### src/rtl/dispatch_pkg.sv
// Shared constants, station ids and payload types for the dispatch stage.
// Also holds the per-operand source resolution helper.
package dispatch_pkg;

   localparam int unsigned NUM_STATIONS = 4;
   localparam int unsigned RS_DEPTH     = 2;
   localparam int unsigned IDX_W        = $clog2(RS_DEPTH);
   localparam int unsigned SID_W        = 2;
   localparam int unsigned TAG_W        = SID_W + IDX_W;
   localparam int unsigned DATA_W       = 32;
   localparam int unsigned REG_W        = 5;
   localparam int unsigned NUM_REGS     = 32;
   localparam int unsigned STN_W        = 4;
   localparam int unsigned FN_W         = 6;
   localparam int unsigned IMM_W        = 16;

   localparam logic [STN_W-1:0] STATION_NONE   = 4'd0;
   localparam logic [STN_W-1:0] STATION_ALU    = 4'd1;
   localparam logic [STN_W-1:0] STATION_MULDIV = 4'd2;
   localparam logic [STN_W-1:0] STATION_BRANCH = 4'd3;
   localparam logic [STN_W-1:0] STATION_MEM    = 4'd4;

   typedef struct packed {
      logic              ready;
      logic [TAG_W-1:0]  tag;
      logic [DATA_W-1:0] val;
   } operand_t;

   typedef struct packed {
      logic             busy;
      logic [TAG_W-1:0] tag;
   } reg_status_t;

   // Unused/r0 operands are ready zero; busy operands may be bypassed from the CDB.
   function automatic operand_t resolve_operand(
      input logic              has_reg,
      input logic [REG_W-1:0]  idx,
      input reg_status_t       st,
      input logic [DATA_W-1:0] rf_data,
      input logic              cdb_valid,
      input logic [TAG_W-1:0]  cdb_tag,
      input logic [DATA_W-1:0] cdb_data
   );
      operand_t op;
      op = '0;
      if (!has_reg || idx == '0) begin
         op.ready = 1'b1;
      end else if (!st.busy) begin
         op.ready = 1'b1;
         op.val   = rf_data;
      end else if (cdb_valid && cdb_tag == st.tag) begin
         op.ready = 1'b1;
         op.val   = cdb_data;
      end else begin
         op.tag = st.tag;
      end
      return op;
   endfunction

endpackage

### src/rtl/dispatch_unit_reg_status.sv
// Register status table: busy/producer-tag per architectural register.
// Two combinational lookups, one dispatch write, CDB tag-match clear.
module reg_status_table
   import dispatch_pkg::*;
(
   input  logic             clk,
   input  logic             rst,
   input  logic [REG_W-1:0] rd_addr_1,
   input  logic [REG_W-1:0] rd_addr_2,
   output reg_status_t      rd_status_1_c,
   output reg_status_t      rd_status_2_c,
   input  logic             wr_en,
   input  logic [REG_W-1:0] wr_addr,
   input  logic [TAG_W-1:0] wr_tag,
   input  logic             cdb_valid,
   input  logic [TAG_W-1:0] cdb_tag
);

   reg_status_t status_q [NUM_REGS];

   assign rd_status_1_c = status_q[rd_addr_1];
   assign rd_status_2_c = status_q[rd_addr_2];

   // The dispatch write comes last so it wins over a same-cycle CDB clear.
   always_ff @(posedge clk) begin
      if (rst) begin
         for (int i = 0; i < NUM_REGS; i++) status_q[i] <= '0;
      end else begin
         for (int i = 0; i < NUM_REGS; i++) begin
            if (cdb_valid && status_q[i].busy && status_q[i].tag == cdb_tag)
               status_q[i].busy <= 1'b0;
         end
         if (wr_en && wr_addr != '0)
            status_q[wr_addr] <= '{busy: 1'b1, tag: wr_tag};
      end
   end

endmodule

### src/rtl/dispatch_unit.sv
// Dispatch stage: resolves operands, allocates a reservation-station slot
// and issues a registered entry one cycle after acceptance.
module dispatch_unit
   import dispatch_pkg::*;
(
   input  logic              clk,
   input  logic              rst,
   input  logic              in_valid,
   output logic              in_ready,
   input  logic [STN_W-1:0]  rs_station,
   input  logic [FN_W-1:0]   alu_fn,
   input  logic [REG_W-1:0]  register_1,
   input  logic [REG_W-1:0]  register_2,
   input  logic [REG_W-1:0]  register_target,
   input  logic              has_register_1,
   input  logic              has_register_2,
   input  logic              has_target,
   input  logic [IMM_W-1:0]  immediate,
   output logic [REG_W-1:0]  rf_addr_1,
   output logic [REG_W-1:0]  rf_addr_2,
   input  logic [DATA_W-1:0] rf_data_1,
   input  logic [DATA_W-1:0] rf_data_2,
   input  logic              cdb_valid,
   input  logic [TAG_W-1:0]  cdb_tag,
   input  logic [DATA_W-1:0] cdb_data,
   input  logic              rel_valid,
   input  logic [TAG_W-1:0]  rel_tag,
   output logic              issue_valid,
   output logic [STN_W-1:0]  issue_station,
   output logic [TAG_W-1:0]  issue_tag,
   output logic [FN_W-1:0]   issue_alu_fn,
   output logic [IMM_W-1:0]  issue_imm,
   output logic              issue_has_dest,
   output logic              src1_ready,
   output logic              src2_ready,
   output logic [TAG_W-1:0]  src1_tag,
   output logic [TAG_W-1:0]  src2_tag,
   output logic [DATA_W-1:0] src1_val,
   output logic [DATA_W-1:0] src2_val,
   output logic              illegal_op
);

   logic [NUM_STATIONS-1:0][RS_DEPTH-1:0] free_q, free_next;
   logic [RS_DEPTH-1:0] sel_free;
   logic [SID_W-1:0]    station_idx;
   logic [IDX_W-1:0]    alloc_idx;
   logic [TAG_W-1:0]    alloc_tag;
   logic                station_ok;
   logic                accept_alloc;
   logic                status_wr;
   reg_status_t         status_1, status_2;
   operand_t            op_1, op_2;
   operand_t            src1_q, src2_q;

   assign rf_addr_1 = register_1;
   assign rf_addr_2 = register_2;

   assign station_ok   = (rs_station != STATION_NONE) && (rs_station <= STN_W'(NUM_STATIONS));
   assign station_idx  = SID_W'(rs_station - 4'd1);
   assign sel_free     = free_q[station_idx];
   assign in_ready     = !station_ok || (|sel_free);
   assign accept_alloc = in_valid && station_ok && (|sel_free);
   assign alloc_tag    = TAG_W'({station_idx, alloc_idx});
   assign status_wr    = accept_alloc && has_target && register_target != '0;

   // Lowest-index free slot of the target station.
   always_comb begin
      alloc_idx = '0;
      for (int i = RS_DEPTH - 1; i >= 0; i--) begin
         if (sel_free[i]) alloc_idx = IDX_W'(i);
      end
   end

   // Release sets, allocation clears; both apply in the same cycle.
   always_comb begin
      free_next = free_q;
      if (rel_valid)
         free_next[rel_tag[TAG_W-1 -: SID_W]][rel_tag[IDX_W-1:0]] = 1'b1;
      if (accept_alloc)
         free_next[station_idx][alloc_idx] = 1'b0;
   end

   reg_status_table u_status (
      .clk           (clk),
      .rst           (rst),
      .rd_addr_1     (register_1),
      .rd_addr_2     (register_2),
      .rd_status_1_c (status_1),
      .rd_status_2_c (status_2),
      .wr_en         (status_wr),
      .wr_addr       (register_target),
      .wr_tag        (alloc_tag),
      .cdb_valid     (cdb_valid),
      .cdb_tag       (cdb_tag)
   );

   assign op_1 = resolve_operand(has_register_1, register_1, status_1, rf_data_1,
                                 cdb_valid, cdb_tag, cdb_data);
   assign op_2 = resolve_operand(has_register_2, register_2, status_2, rf_data_2,
                                 cdb_valid, cdb_tag, cdb_data);

   always_ff @(posedge clk) begin
      if (rst) begin
         free_q         <= '1;
         issue_valid    <= 1'b0;
         illegal_op     <= 1'b0;
         issue_station  <= '0;
         issue_tag      <= '0;
         issue_alu_fn   <= '0;
         issue_imm      <= '0;
         issue_has_dest <= 1'b0;
         src1_q         <= '0;
         src2_q         <= '0;
      end else begin
         free_q      <= free_next;
         issue_valid <= accept_alloc;
         illegal_op  <= in_valid && !station_ok;
         if (accept_alloc) begin
            issue_station  <= rs_station;
            issue_tag      <= alloc_tag;
            issue_alu_fn   <= alu_fn;
            issue_imm      <= immediate;
            issue_has_dest <= has_target;
            src1_q         <= op_1;
            src2_q         <= op_2;
         end
      end
   end

   assign src1_ready = src1_q.ready;
   assign src1_tag   = src1_q.tag;
   assign src1_val   = src1_q.val;
   assign src2_ready = src2_q.ready;
   assign src2_tag   = src2_q.tag;
   assign src2_val   = src2_q.val;

endmodule

### config.mk
export PLATFORM = asap7
export DESIGN_NAME = dispatch_unit
export DESIGN_NICKNAME = d
export VERILOG_FILES = /design/src/rtl/dispatch_pkg.sv /design/src/rtl/dispatch_unit_reg_status.sv /design/src/rtl/dispatch_unit.sv
export SDC_FILE = /design/constraint.sdc
export NUM_CORES = 1
export LEC_CHECK = 0
export BUFFER_PORTS_ARGS = -buffer_cell BUFx2_ASAP7_75t_R
export CAP_MARGIN = 5
export CORE_ASPECT_RATIO = 0.5
export CORE_MARGIN = 1
export CORE_UTILIZATION = 40
export CORNER = TC
export DETAILED_ROUTE_END_ITERATION = 10
export GPL_TIMING_DRIVEN = 0
export PLACE_DENSITY = 0.57
export REMOVE_ABC_BUFFERS = 1
export SLEW_MARGIN = 20
export SYNTH_ARGS = -nofsm -noshare
export SYNTH_HDL_FRONTEND = slang
export SYNTH_HIERARCHICAL = 1
export SYNTH_MINIMUM_KEEP_SIZE = 0
export SYNTH_SLANG_ARGS = --single-unit
### constraint.sdc
# times in ps, capacitances in fF
create_clock -name clk -period 1090 [get_ports clk]
set_input_delay 109 -clock clk [delete_from_list [all_inputs] [get_ports clk]]
set_output_delay 109 -clock clk [all_outputs]
set_load 2 [all_outputs]
==> results.md, run 1 <==
- Register area share after synthesis: 32.9%
- Clock buffer depth: 3
- Number of distinct library cells after synthesis: 41
- Crit-path max cell delay: about 84 ps
- Cell depth of the worst setup path: 8
- Die height: 18.2 um
- Crit-path slowest cell: OA211x2
- Area of the multi-input gates: 116 um2
- XOR/XNOR Fraction of Synth Area: ~7.5%
- Worst Setup End Kind: primary output
- Total Wirelength: 5650 um
- Pwr dens: 2470 mW/mm2
- Post-synthesis cell area: 209 um2
- Crit Path Class: primary input to primary output
- Synth top area share: 32.9%
- Area share of fa/ha/maj cells after synthesis: 0%
- Min-Delay Path Class: primary input to flip-flop
- Worst EP required: 981 ps
- Final setup TNS: 0 ps
- Vias in the first global route: 14.2k
- Setup-failing EPs final: 0
- Average size of a mapped cell: 0.129 um2
- DRT Pass-1 Iters: 4
- Tot GR Track Use: 10.5%
- MaxCap Viol Count: 0
- Post-route ant nets: 0
- Syn-to-layout area delta: 9.30%
- Most common cell in the netlist: DFFHQNx1
- Hold Vio Cnt, Final: 0
- DIE WIDTH: 34.3 um
- Worst r2r path cells: 10
- Reg2reg end: src2_val[14]
- First-pass GRT wire length: 8270 um
- Avg WL per Cell: 2.95 um
- Synth cell count leaders: 236 x DFFHQNx1, 206 x INVx1, 139 x OA211x2
- CTS tree: built
- Final-layout fill cell count: between 2k and 3k
- Initial DRC Count: 363
- Layout Skew: approximately 9.0 ps
- Fin nets: 1,907
- Largest cells by area after synthesis: DFFHQNx1 33%, OA211x2 7.8%, NAND2x1 5.6%
- Largest net degree at the start of global routing: 51
- Worst skew pair latency: 85 ps
- R2R setup slack: 581 ps
- Dpl hpwl: 3860 um
- Ys flop type: DFFHQNx1
- N_diodes: 0
- Gates resized, CTS repair: 0
- Achievable Freq: approximately 1.6 GHz
- Status: finished, final reports clean
- Total CTS buffers: 14
- Die footprint: 624 um2
- Via count: 15.8k
- Largest family of logic cells by synthesized area: compound AO/OA/AOI/OAI gates
- Hold Path Stages: 2
- RSZ-0062 raised after global routing: no
- Post-synthesis simple-gate area fraction: about 14%
- WHS Endpoint: illegal_op
- CP Launch Point: rs_station[0]
- Seq cells post-synth: 236
- CTS sink cnt: 236
- Fin. max-slew vios: 0
- Arr. time, crit path: 508 ps
- Fin crit period: 617 ps
- CORE AREA: 514 um2
- CP delay by family, top: buffers and inverters
- Hold_ws: about 42 ps
- Maximum vdd drop: 1.46 mV
- Yosys top cell by area: DFFHQNx1
- Vias per cell: 8.27
- Share of post-route cells with drive strength above 1: 41.4%
- Drc violations: 0
- Crit-path cells: BUFx2, INVx2, OA211x2, OR4x1, BUFx6f, BUFx6f, OR2x2, BUFx2
- Yosys warns: 33
- Tcrit/Tclk final: a little under three fifths
- P_leak: 211 nW
- Worst-path maximum fanout: 36
- IO buf count: approximately 270
- Reg-to-Reg Start: u_status/status_q[9][2]
- Hold Crit Start: in_valid
- Hold-fix buffers, CTS: 0
- Worst-Margin Slew: between 200 and 250 ps
- Starting Density: 40.6%
- Post-CTS Repair Setup Buffers: 0
- # rows: between 50 and 60
- H-tree depth: 1
- Worst setup SP type: primary input
- Mapped Cells: 1,616
- Compound-Gate Fraction of Synth Area: 33.9%
- Final Wtd Congestion: roughly 0.57
- Gr ovfl total: 0
- Relative slew margins: 26.6%
- Num ports: approximately 270
- WP buf/inv: 5
- Reg clk slew, reported paths: 18 ps
- Async SR Flop Fraction: 0%
- FF/Latch Area: between 60 and 70 um2
- Final Power: ~0.56 mW
- CTS Root Buffer Type: BUFx8
==> kinds of logic after synthesis <==
logic type / after synthesis
XOR/XNOR: 98
AND/OR/NAND/NOR: 321
flip-flops: 236
buffers and inverters: 366
AO/OA/AOI/OAI: 595
==> stage by stage <==
| stage | util, % | instances | cell area, um2 | worst slack [ps] |
|---|---|---|---|---|
| final | 44.4 | 1912 | 228 | 473 |
| after global routing | 44.4 | 1912 | 228 | 457 |
| after CTS | 44.4 | 1912 | 228 | 477 |
| after detailed placement | 43.3 | 1888 | 223 | 431 |
| after global placement | 42.4 | 1874 | 218 | 39.8 |
| after floorplan | - | 1461 | 194 | 526 |
==> layout by cell type (no fill, tap or decap), types with 7 or more instances in the layout <==
cell type	netlist	routed
AO31x2	8	8
BUFx2	101	263
OA221x2	9	9
INVx1	206	205
NOR2x1	20	20
OA21x2	96	96
BUFx16f	0	15
OAI21x1	95	95
OA211x2	139	139
AO22x1	66	66
AO32x1	68	68
XOR2x2	42	42
XNOR2x2	56	56
AND2x2	28	28
AND3x1	19	19
NAND2x1	133	133
AO32x2	20	20
AND4x1	24	24
OR3x1	26	26
OR4x1	44	44
AO21x1	70	70
BUFx24	0	7
DFFHQNx1	236	236
OR2x2	14	14
AOI221x1	10	10
AOI211x1	10	10
==> layout make-up <==
class | count | share of cell area, %
clock buffer | 22 | 2.43
clock inverter | 2 | 0.0893
inverter | 211 | 4.09
multi-input combinational | 1014 | 50.9
sequential | 236 | 30.1
tap | 148 | 1.89
timing repair buffer | 279 | 10.5
==> worst max-delay path by stage <==
stage	to	slack, ps
6_report	in_ready	473
2_1_floorplan	u_status/status_q[4][1]	526
4_1_cts	in_ready	477
3_3_place_gp	src2_val[17]	40
5_1_grt	in_ready	457
3_5_place_dp	src1_val[6]	431
==> registers in the layout (all words and copies together), names as in the netlist <==
signal and count:
u_status/status_q 124, src1_val 32, src2_val 32, issue_imm 16
free_q 8, issue_alu_fn 6, issue_station 4, issue_tag 3
src1_tag 3, src2_tag 3, illegal_op 1, issue_has_dest 1
issue_valid 1, src1_ready 1, src2_ready 1
==> worst register-to-register path: stages, from the launching register on <==
cell      delay [ps]
DFFHQNx1          67
AND2x2            31
AO21x1            23
OA221x2           39
AOI221x1          25
AO31x2            39
XNOR2x2           36
OA211x2           39
AND4x1            87
AO22x1            76
AO32x2            38
==> power by group <==
group	switching, mW	leakage [nW]	internal, mW
Clock	0.0941	8.75	0.107
Combinational	0.0533	151	0.0465
Sequential	0.00157	51.7	0.262
Total	0.149	211	0.415
==> per-layer routing <==
metal	track usage [%]	up-vias	routed length, um
M1	-	6003	-
M2	24.3	8679	2270
M3	21.3	848	2660
M4	2.14	276	383
M5	3.52	0	338
M6	0	0	0
M7	0	-	0
Power figures use the tool's default switching activity.
==> run 2: changes to the inputs <==
==> constraint.sdc (replaced) <==
# times in ps, capacitances in fF
create_clock -name clk -period 570 [get_ports clk]
set_input_delay 57 -clock clk [delete_from_list [all_inputs] [get_ports clk]]
set_output_delay 57 -clock clk [all_outputs]
set_load 2 [all_outputs]
==> run 2 against run 1 <==
  * Worst setup slack worse by 440 ps
  * Largest power group unchanged
  * Clock-buffer cell count unchanged
  * Sequential cell count unchanged
  * Global-route usage about the same
  * Routed wire length up 0.12%
==> results.md, run 2 (same netlist as run 1, synthesis figures left out) <==
- Core Util, Final: 44.7%
- Final std cells w/o fill: 1,931
- Die footprint: ~620 um2
- Setup-failing EPs final: 0
- Layout Skew: 8.59 ps
- First-pass GRT wire length: 8280 um
- Total CTS buffers: 14
- Largest net degree at the start of global routing: 51
- Max reg flops: 124
- Worst EP required: 645 ps
- R2R setup slack: 62 ps
- P_leak: 213 nW
- Hold Vio Cnt, Final: 0
- Worst setup SP type: primary input
- Pwr dens: roughly 4700 mW/mm2
- Vias per cell: slightly above 8
- Gr ovfl total: 0
- # rows: 59
- CP Launch Point: register_1[0]
- Min-Delay Path Class: primary input to flip-flop
- Maximum vdd drop: between 2 and 3 mV
- Hold-fix buffers, CTS: 4
- CTS Root Buffer Type: BUFx8
- RSZ-0062 raised after global routing: no
- Reg-to-Reg Start: u_status/status_q[9][2]
- Fin crit period: 533 ps
- Drc violations: 0
- Post-CTS Repair Setup Buffers: 0
- Final Wtd Congestion: 0.575
- Die height: ~18 um
- Fin worst setup slack: about 37 ps
- Worst-Margin Slew: ~230 ps
- Hold_ws: just under 5 ps
- Worst skew pair latency: 85 ps
- Crit Path Class: primary input to flip-flop
- Dpl hpwl: 3860 um
- Starting Density: 40.6%
- Gates resized, CTS repair: 0
- Total Wirelength: 5650 um
- H-tree depth: 1
- Arr. time, crit path: 607 ps
- CTS sink cnt: 236
- DRT Pass-1 Iters: 4
- Place WS: -37.0 ps
- Status: finished, final reports clean
- Relative slew margins: 27.5%
- Tot GR Track Use: 10.5%
- Placement Cell Area: about 220 um2
- Worst Setup End Kind: flip-flop
- CORE AREA: slightly above 500 um2
- Fin. max-slew vios: 0
- Most common cell after layout, fill and taps aside: BUFx2
- Commonest non-fill, non-tap cells in the layout: 282 x BUFx2, 236 x DFFHQNx1, 205 x INVx1, 139 x OA211x2, 133 x NAND2x1
- Worst-path maximum fanout: 44
- Fin nets: 1,926
- Worst r2r path cells: 10
- N_diodes: 0
- Reg clk slew, reported paths: between 15 and 20 ps
- Share of post-route cells with drive strength above 1: 42.0%
- CTS tree: built
- Post-route ant nets: 0
- Syn-to-layout area delta: 9.96%
- Via count: roughly 16k
- Tcrit/Tclk final: between 90% and 100%
- Vias in the first global route: between 10k and 15k
- Initial DRC Count: 340
- Avg WL per Cell: 2.93 um
- MaxCap Viol Count: 0
- Achievable Freq: 1.88 GHz
- Reg2reg end: src2_val[14]
- Final instance area: between 200 and 250 um2
- Num ports: about 270
- Placed Cells: 1,888
- Critical Path Sink: src1_val[30]
- Clock buffer depth: 3
- IO buf count: 265
- DIE WIDTH: 34.3 um
- Final-layout fill cell count: 2,662
- Largest Register: u_status/status_q
-- run 2: worst min-delay path by stage --
stage,slack (ps),cells after the start,endpoint,start
floorplan,55,1,src1_ready,rst
global placement,62,1,src1_ready,src1_ready
detailed placement,62,2,u_status/status_q[1][3],u_status/status_q[1][3]
CTS,0.1,2,issue_imm[2],immediate[2]
global route,0.4,2,issue_alu_fn[2],alu_fn[2]
finish,5,2,issue_alu_fn[2],alu_fn[2]
-- run 2: worst max-delay path, cell delays in order --
cell and delay (ps):
BUFx4 44, BUFx24 44, INVx1 47, AO21x1 35, OA221x2 38, AOI221x1 24
AO31x2 39, XNOR2x2 35, OA211x2 37, AND4x1 77, AO22x1 58, AO32x2 36
-- run 2: report_power, final --
group | internal [mW] | switching [mW] | leakage, nW | total (mW)
Clock | 0.204 | 0.180 | 8.75 | 0.384
Sequential | 0.501 | 0.00300 | 51.7 | 0.504
Combinational | 0.0905 | 0.103 | 152 | 0.193
-- run 2: layout make-up --
| type | instances | area [um2] | share of cell area [%] |
|---|---|---|---|
| clock buffer | 22 | 5.55 | 2.42 |
| timing repair buffer | 298 | 25.4 | 11.0 |
| inverter | 211 | 9.35 | 4.07 |
| clock inverter | 2 | 0.204 | 0.0888 |
| sequential | 236 | 68.8 | 29.9 |
| tap | 148 | 4.32 | 1.88 |
| multi-input combinational | 1014 | 116 | 50.6 |
-- run 2: metrics by stage --
step                setup TNS [ps]  power, mW
floorplan                        0      0.627
global placement            -57083      0.708
detailed placement           -1935      0.712
CTS                              0       1.09
global route                     0       1.11
finish                           0       1.08
-- run 2: layer usage --
metal  vias to the layer above  wire length, um  track usage (%)
M1                        6041                -                -
M2                        8674             2250             24.3
M3                         839             2680             21.4
M4                         273              390             2.14
M5                           3              328             3.48
M6                           3                0                0
M7                           -                1                0
==> run 3: changes to the inputs <==
--- a/config.mk
+++ b/config.mk
@@ -14,7 +14,6 @@
 export DETAILED_ROUTE_END_ITERATION = 10
 export GPL_TIMING_DRIVEN = 0
 export PLACE_DENSITY = 0.57
-export REMOVE_ABC_BUFFERS = 1
 export SLEW_MARGIN = 20
 export SYNTH_ARGS = -nofsm -noshare
 export SYNTH_HDL_FRONTEND = slang
==> run 3 against run 2 <==
  * Core utilization rose by 1.8 points
  * Clock power fell by 7.0%
  * Global-route usage grew 1.6 points
  * Register-to-register slack improved by 62 ps
  * Critical path type is now flip-flop to flip-flop
  * Clock-buffer cell count down 1
  * Clock skew grew 1.6 ps
  * Routed wire length rose by 17%
  * First-iteration DRC count rose by 32%
  * Largest cell class unchanged
  * Sequential cell count unchanged
  * Sequential power about the same
==> results.md, run 3 (same netlist as run 1, synthesis figures left out) <==
- Worst-path maximum fanout: 10
- Vias per cell: around 8.3
- Dpl hpwl: 5060 um
- CORE AREA: 514 um2
- Commonest non-fill, non-tap cells in the layout: 389 x BUFx2, 236 x DFFHQNx1, 206 x INVx1, 139 x OA211x2, 133 x NAND2x1
- Syn nets: roughly 1.8k
- Post-route ant nets: 0
- H-tree depth: 1
- Final instance area: 239 um2
- Achievable Freq: 2.24 GHz
- Crit-path max cell delay: 71 ps
- Share of post-route cells with drive strength above 1: 46.2%
- Max reg flops: about 120
- Largest Register: u_status/status_q
- M4 GRT Util: slightly below 3%
- Final Power: roughly 1.1 mW
- Most common cell after layout, fill and taps aside: BUFx2
- Drc violations: 0
- DRT Pass-1 Iters: 5
- Status: finished, final reports clean
- Initial DRC Count: 450
- CTS sink cnt: 236
- Fin nets: 2,068
- Largest net degree at the start of global routing: 24
- N_diodes: 0
- Die height: ~18 um
- Grt M2 use: just under 30%
- CP delay by family, top: simple AND/OR/NAND/NOR gates
- Gates resized, CTS repair: 0
- Worst skew pair latency: 86 ps
- Final setup TNS: 0 ps
- RSZ-0062 raised after global routing: no
- Hold_ws: 5.48 ps
- Placement Cell Area: between 200 and 250 um2
- Crit-path slowest cell: OR4x1
- Die footprint: ~620 um2
- Worst-Margin Slew: 98.2 ps
- # rows: a little under 60
- Final Wtd Congestion: 0.632
- Fin crit period: around 450 ps
- WP buf/inv: 4
- Clock buffer depth: 3
- Layout Skew: a little over 10 ps
- Worst Setup End Kind: flip-flop
- Syn-to-layout area delta: 14.4%
- Fin. max-slew vios: 0
- CTS Root Buffer Type: BUFx8
- Core Util, Final: approximately 46%
- Pwr dens: around 4500 mW/mm2
- P_leak: between 200 and 250 nW
- DIE WIDTH: 34.3 um
- Starting Density: between 40% and 50%
- Cell repeated most along the worst path: OR4x1
- Gr ovfl total: 0
- Via count: 17.3k
- Hold Vio Cnt, Final: 0
- Crit-path cells: AND2x4, AOI211x1, OR4x1, BUFx6f, BUFx3, AND4x1, INVx3, OR4x1, OR2x2, BUFx2, OAI21x1, OA21x2
- M3 Use GR: 23.6%
- Worst EP required: 638 ps
- Min-Delay Path Class: primary input to flip-flop
- Worst setup SP type: flip-flop
- Relative slew margins: 69.3%
- Setup-failing EPs final: 0
- Arr. time, crit path: 513 ps
- Num ports: around 270
- MaxCap Viol Count: 0
- Avg WL per Cell: 3.18 um
- Total Wirelength: 6600 um
- First-pass GRT wire length: 9250 um
- Tot GR Track Use: 12.1%
- Top Usage Layer GRT: M2
- Tcrit/Tclk final: 78.2%
- Maximum vdd drop: 2.51 mV
- Total CTS buffers: 14
- IO buf count: 265
- CTS tree: built
- Vias in the first global route: 15.2k
- Reg clk slew, reported paths: 18 ps
- Crit Path Class: flip-flop to flip-flop
## run 3: timing repair
item	4_1_cts	5_1_grt
endpoints found under the setup margin	0	0
setup buffers	0	0
hold buffers	16	4
endpoints found under the hold margin	16	4
## run 3: final cells by class
class	instances	area (um2)
timing repair buffer	285	20.8
clock buffer	21	4.94
clock inverter	2	0.146
inverter	211	9.32
tap	148	4.32
multi-input combinational	1014	116
sequential	236	68.8
buffer	155	14.6
fill	2751	275
## run 3: final timing paths
check	endpoint	slack, ps	depth (start not counted)	start
min reg2reg	src1_ready	63	1	src1_ready
max reg2reg	u_status/status_q[1][2]	124	12	free_q[2]
min	illegal_op	5	3	in_valid
max	u_status/status_q[1][2]	124	12	free_q[2]
## run 3: worst register-to-register path: cells and delay by family (launching register included)
family          cells  stage delay, ps
flops               1              64
simple gates        5             220
compound gates      3              49
buf+inv             4              99
## run 3: report_power, final
part	leakage, nW	internal, mW	switching [mW]
registers	51.7	0.501	0.00298
clock network	7.62	0.179	0.178
logic	166	0.0981	0.112
## run 3: metrics by stage
step                      setup slack [ps]  instances
final                                  124       2072
after CTS                              129       2068
after global placement                61.8       2029
after global routing                   112       2072
after floorplan                        150       1616
after detailed placement              63.3       2029
## run 3: routing by layer
layer	vias to the layer above	routed length [um]	part of all wire (%)
M7	-	2	0.030
M6	4	0	0
M5	4	349	5.3
M4	284	589	8.9
M3	1122	3020	46
M2	9558	2640	40
M1	6324	-	-
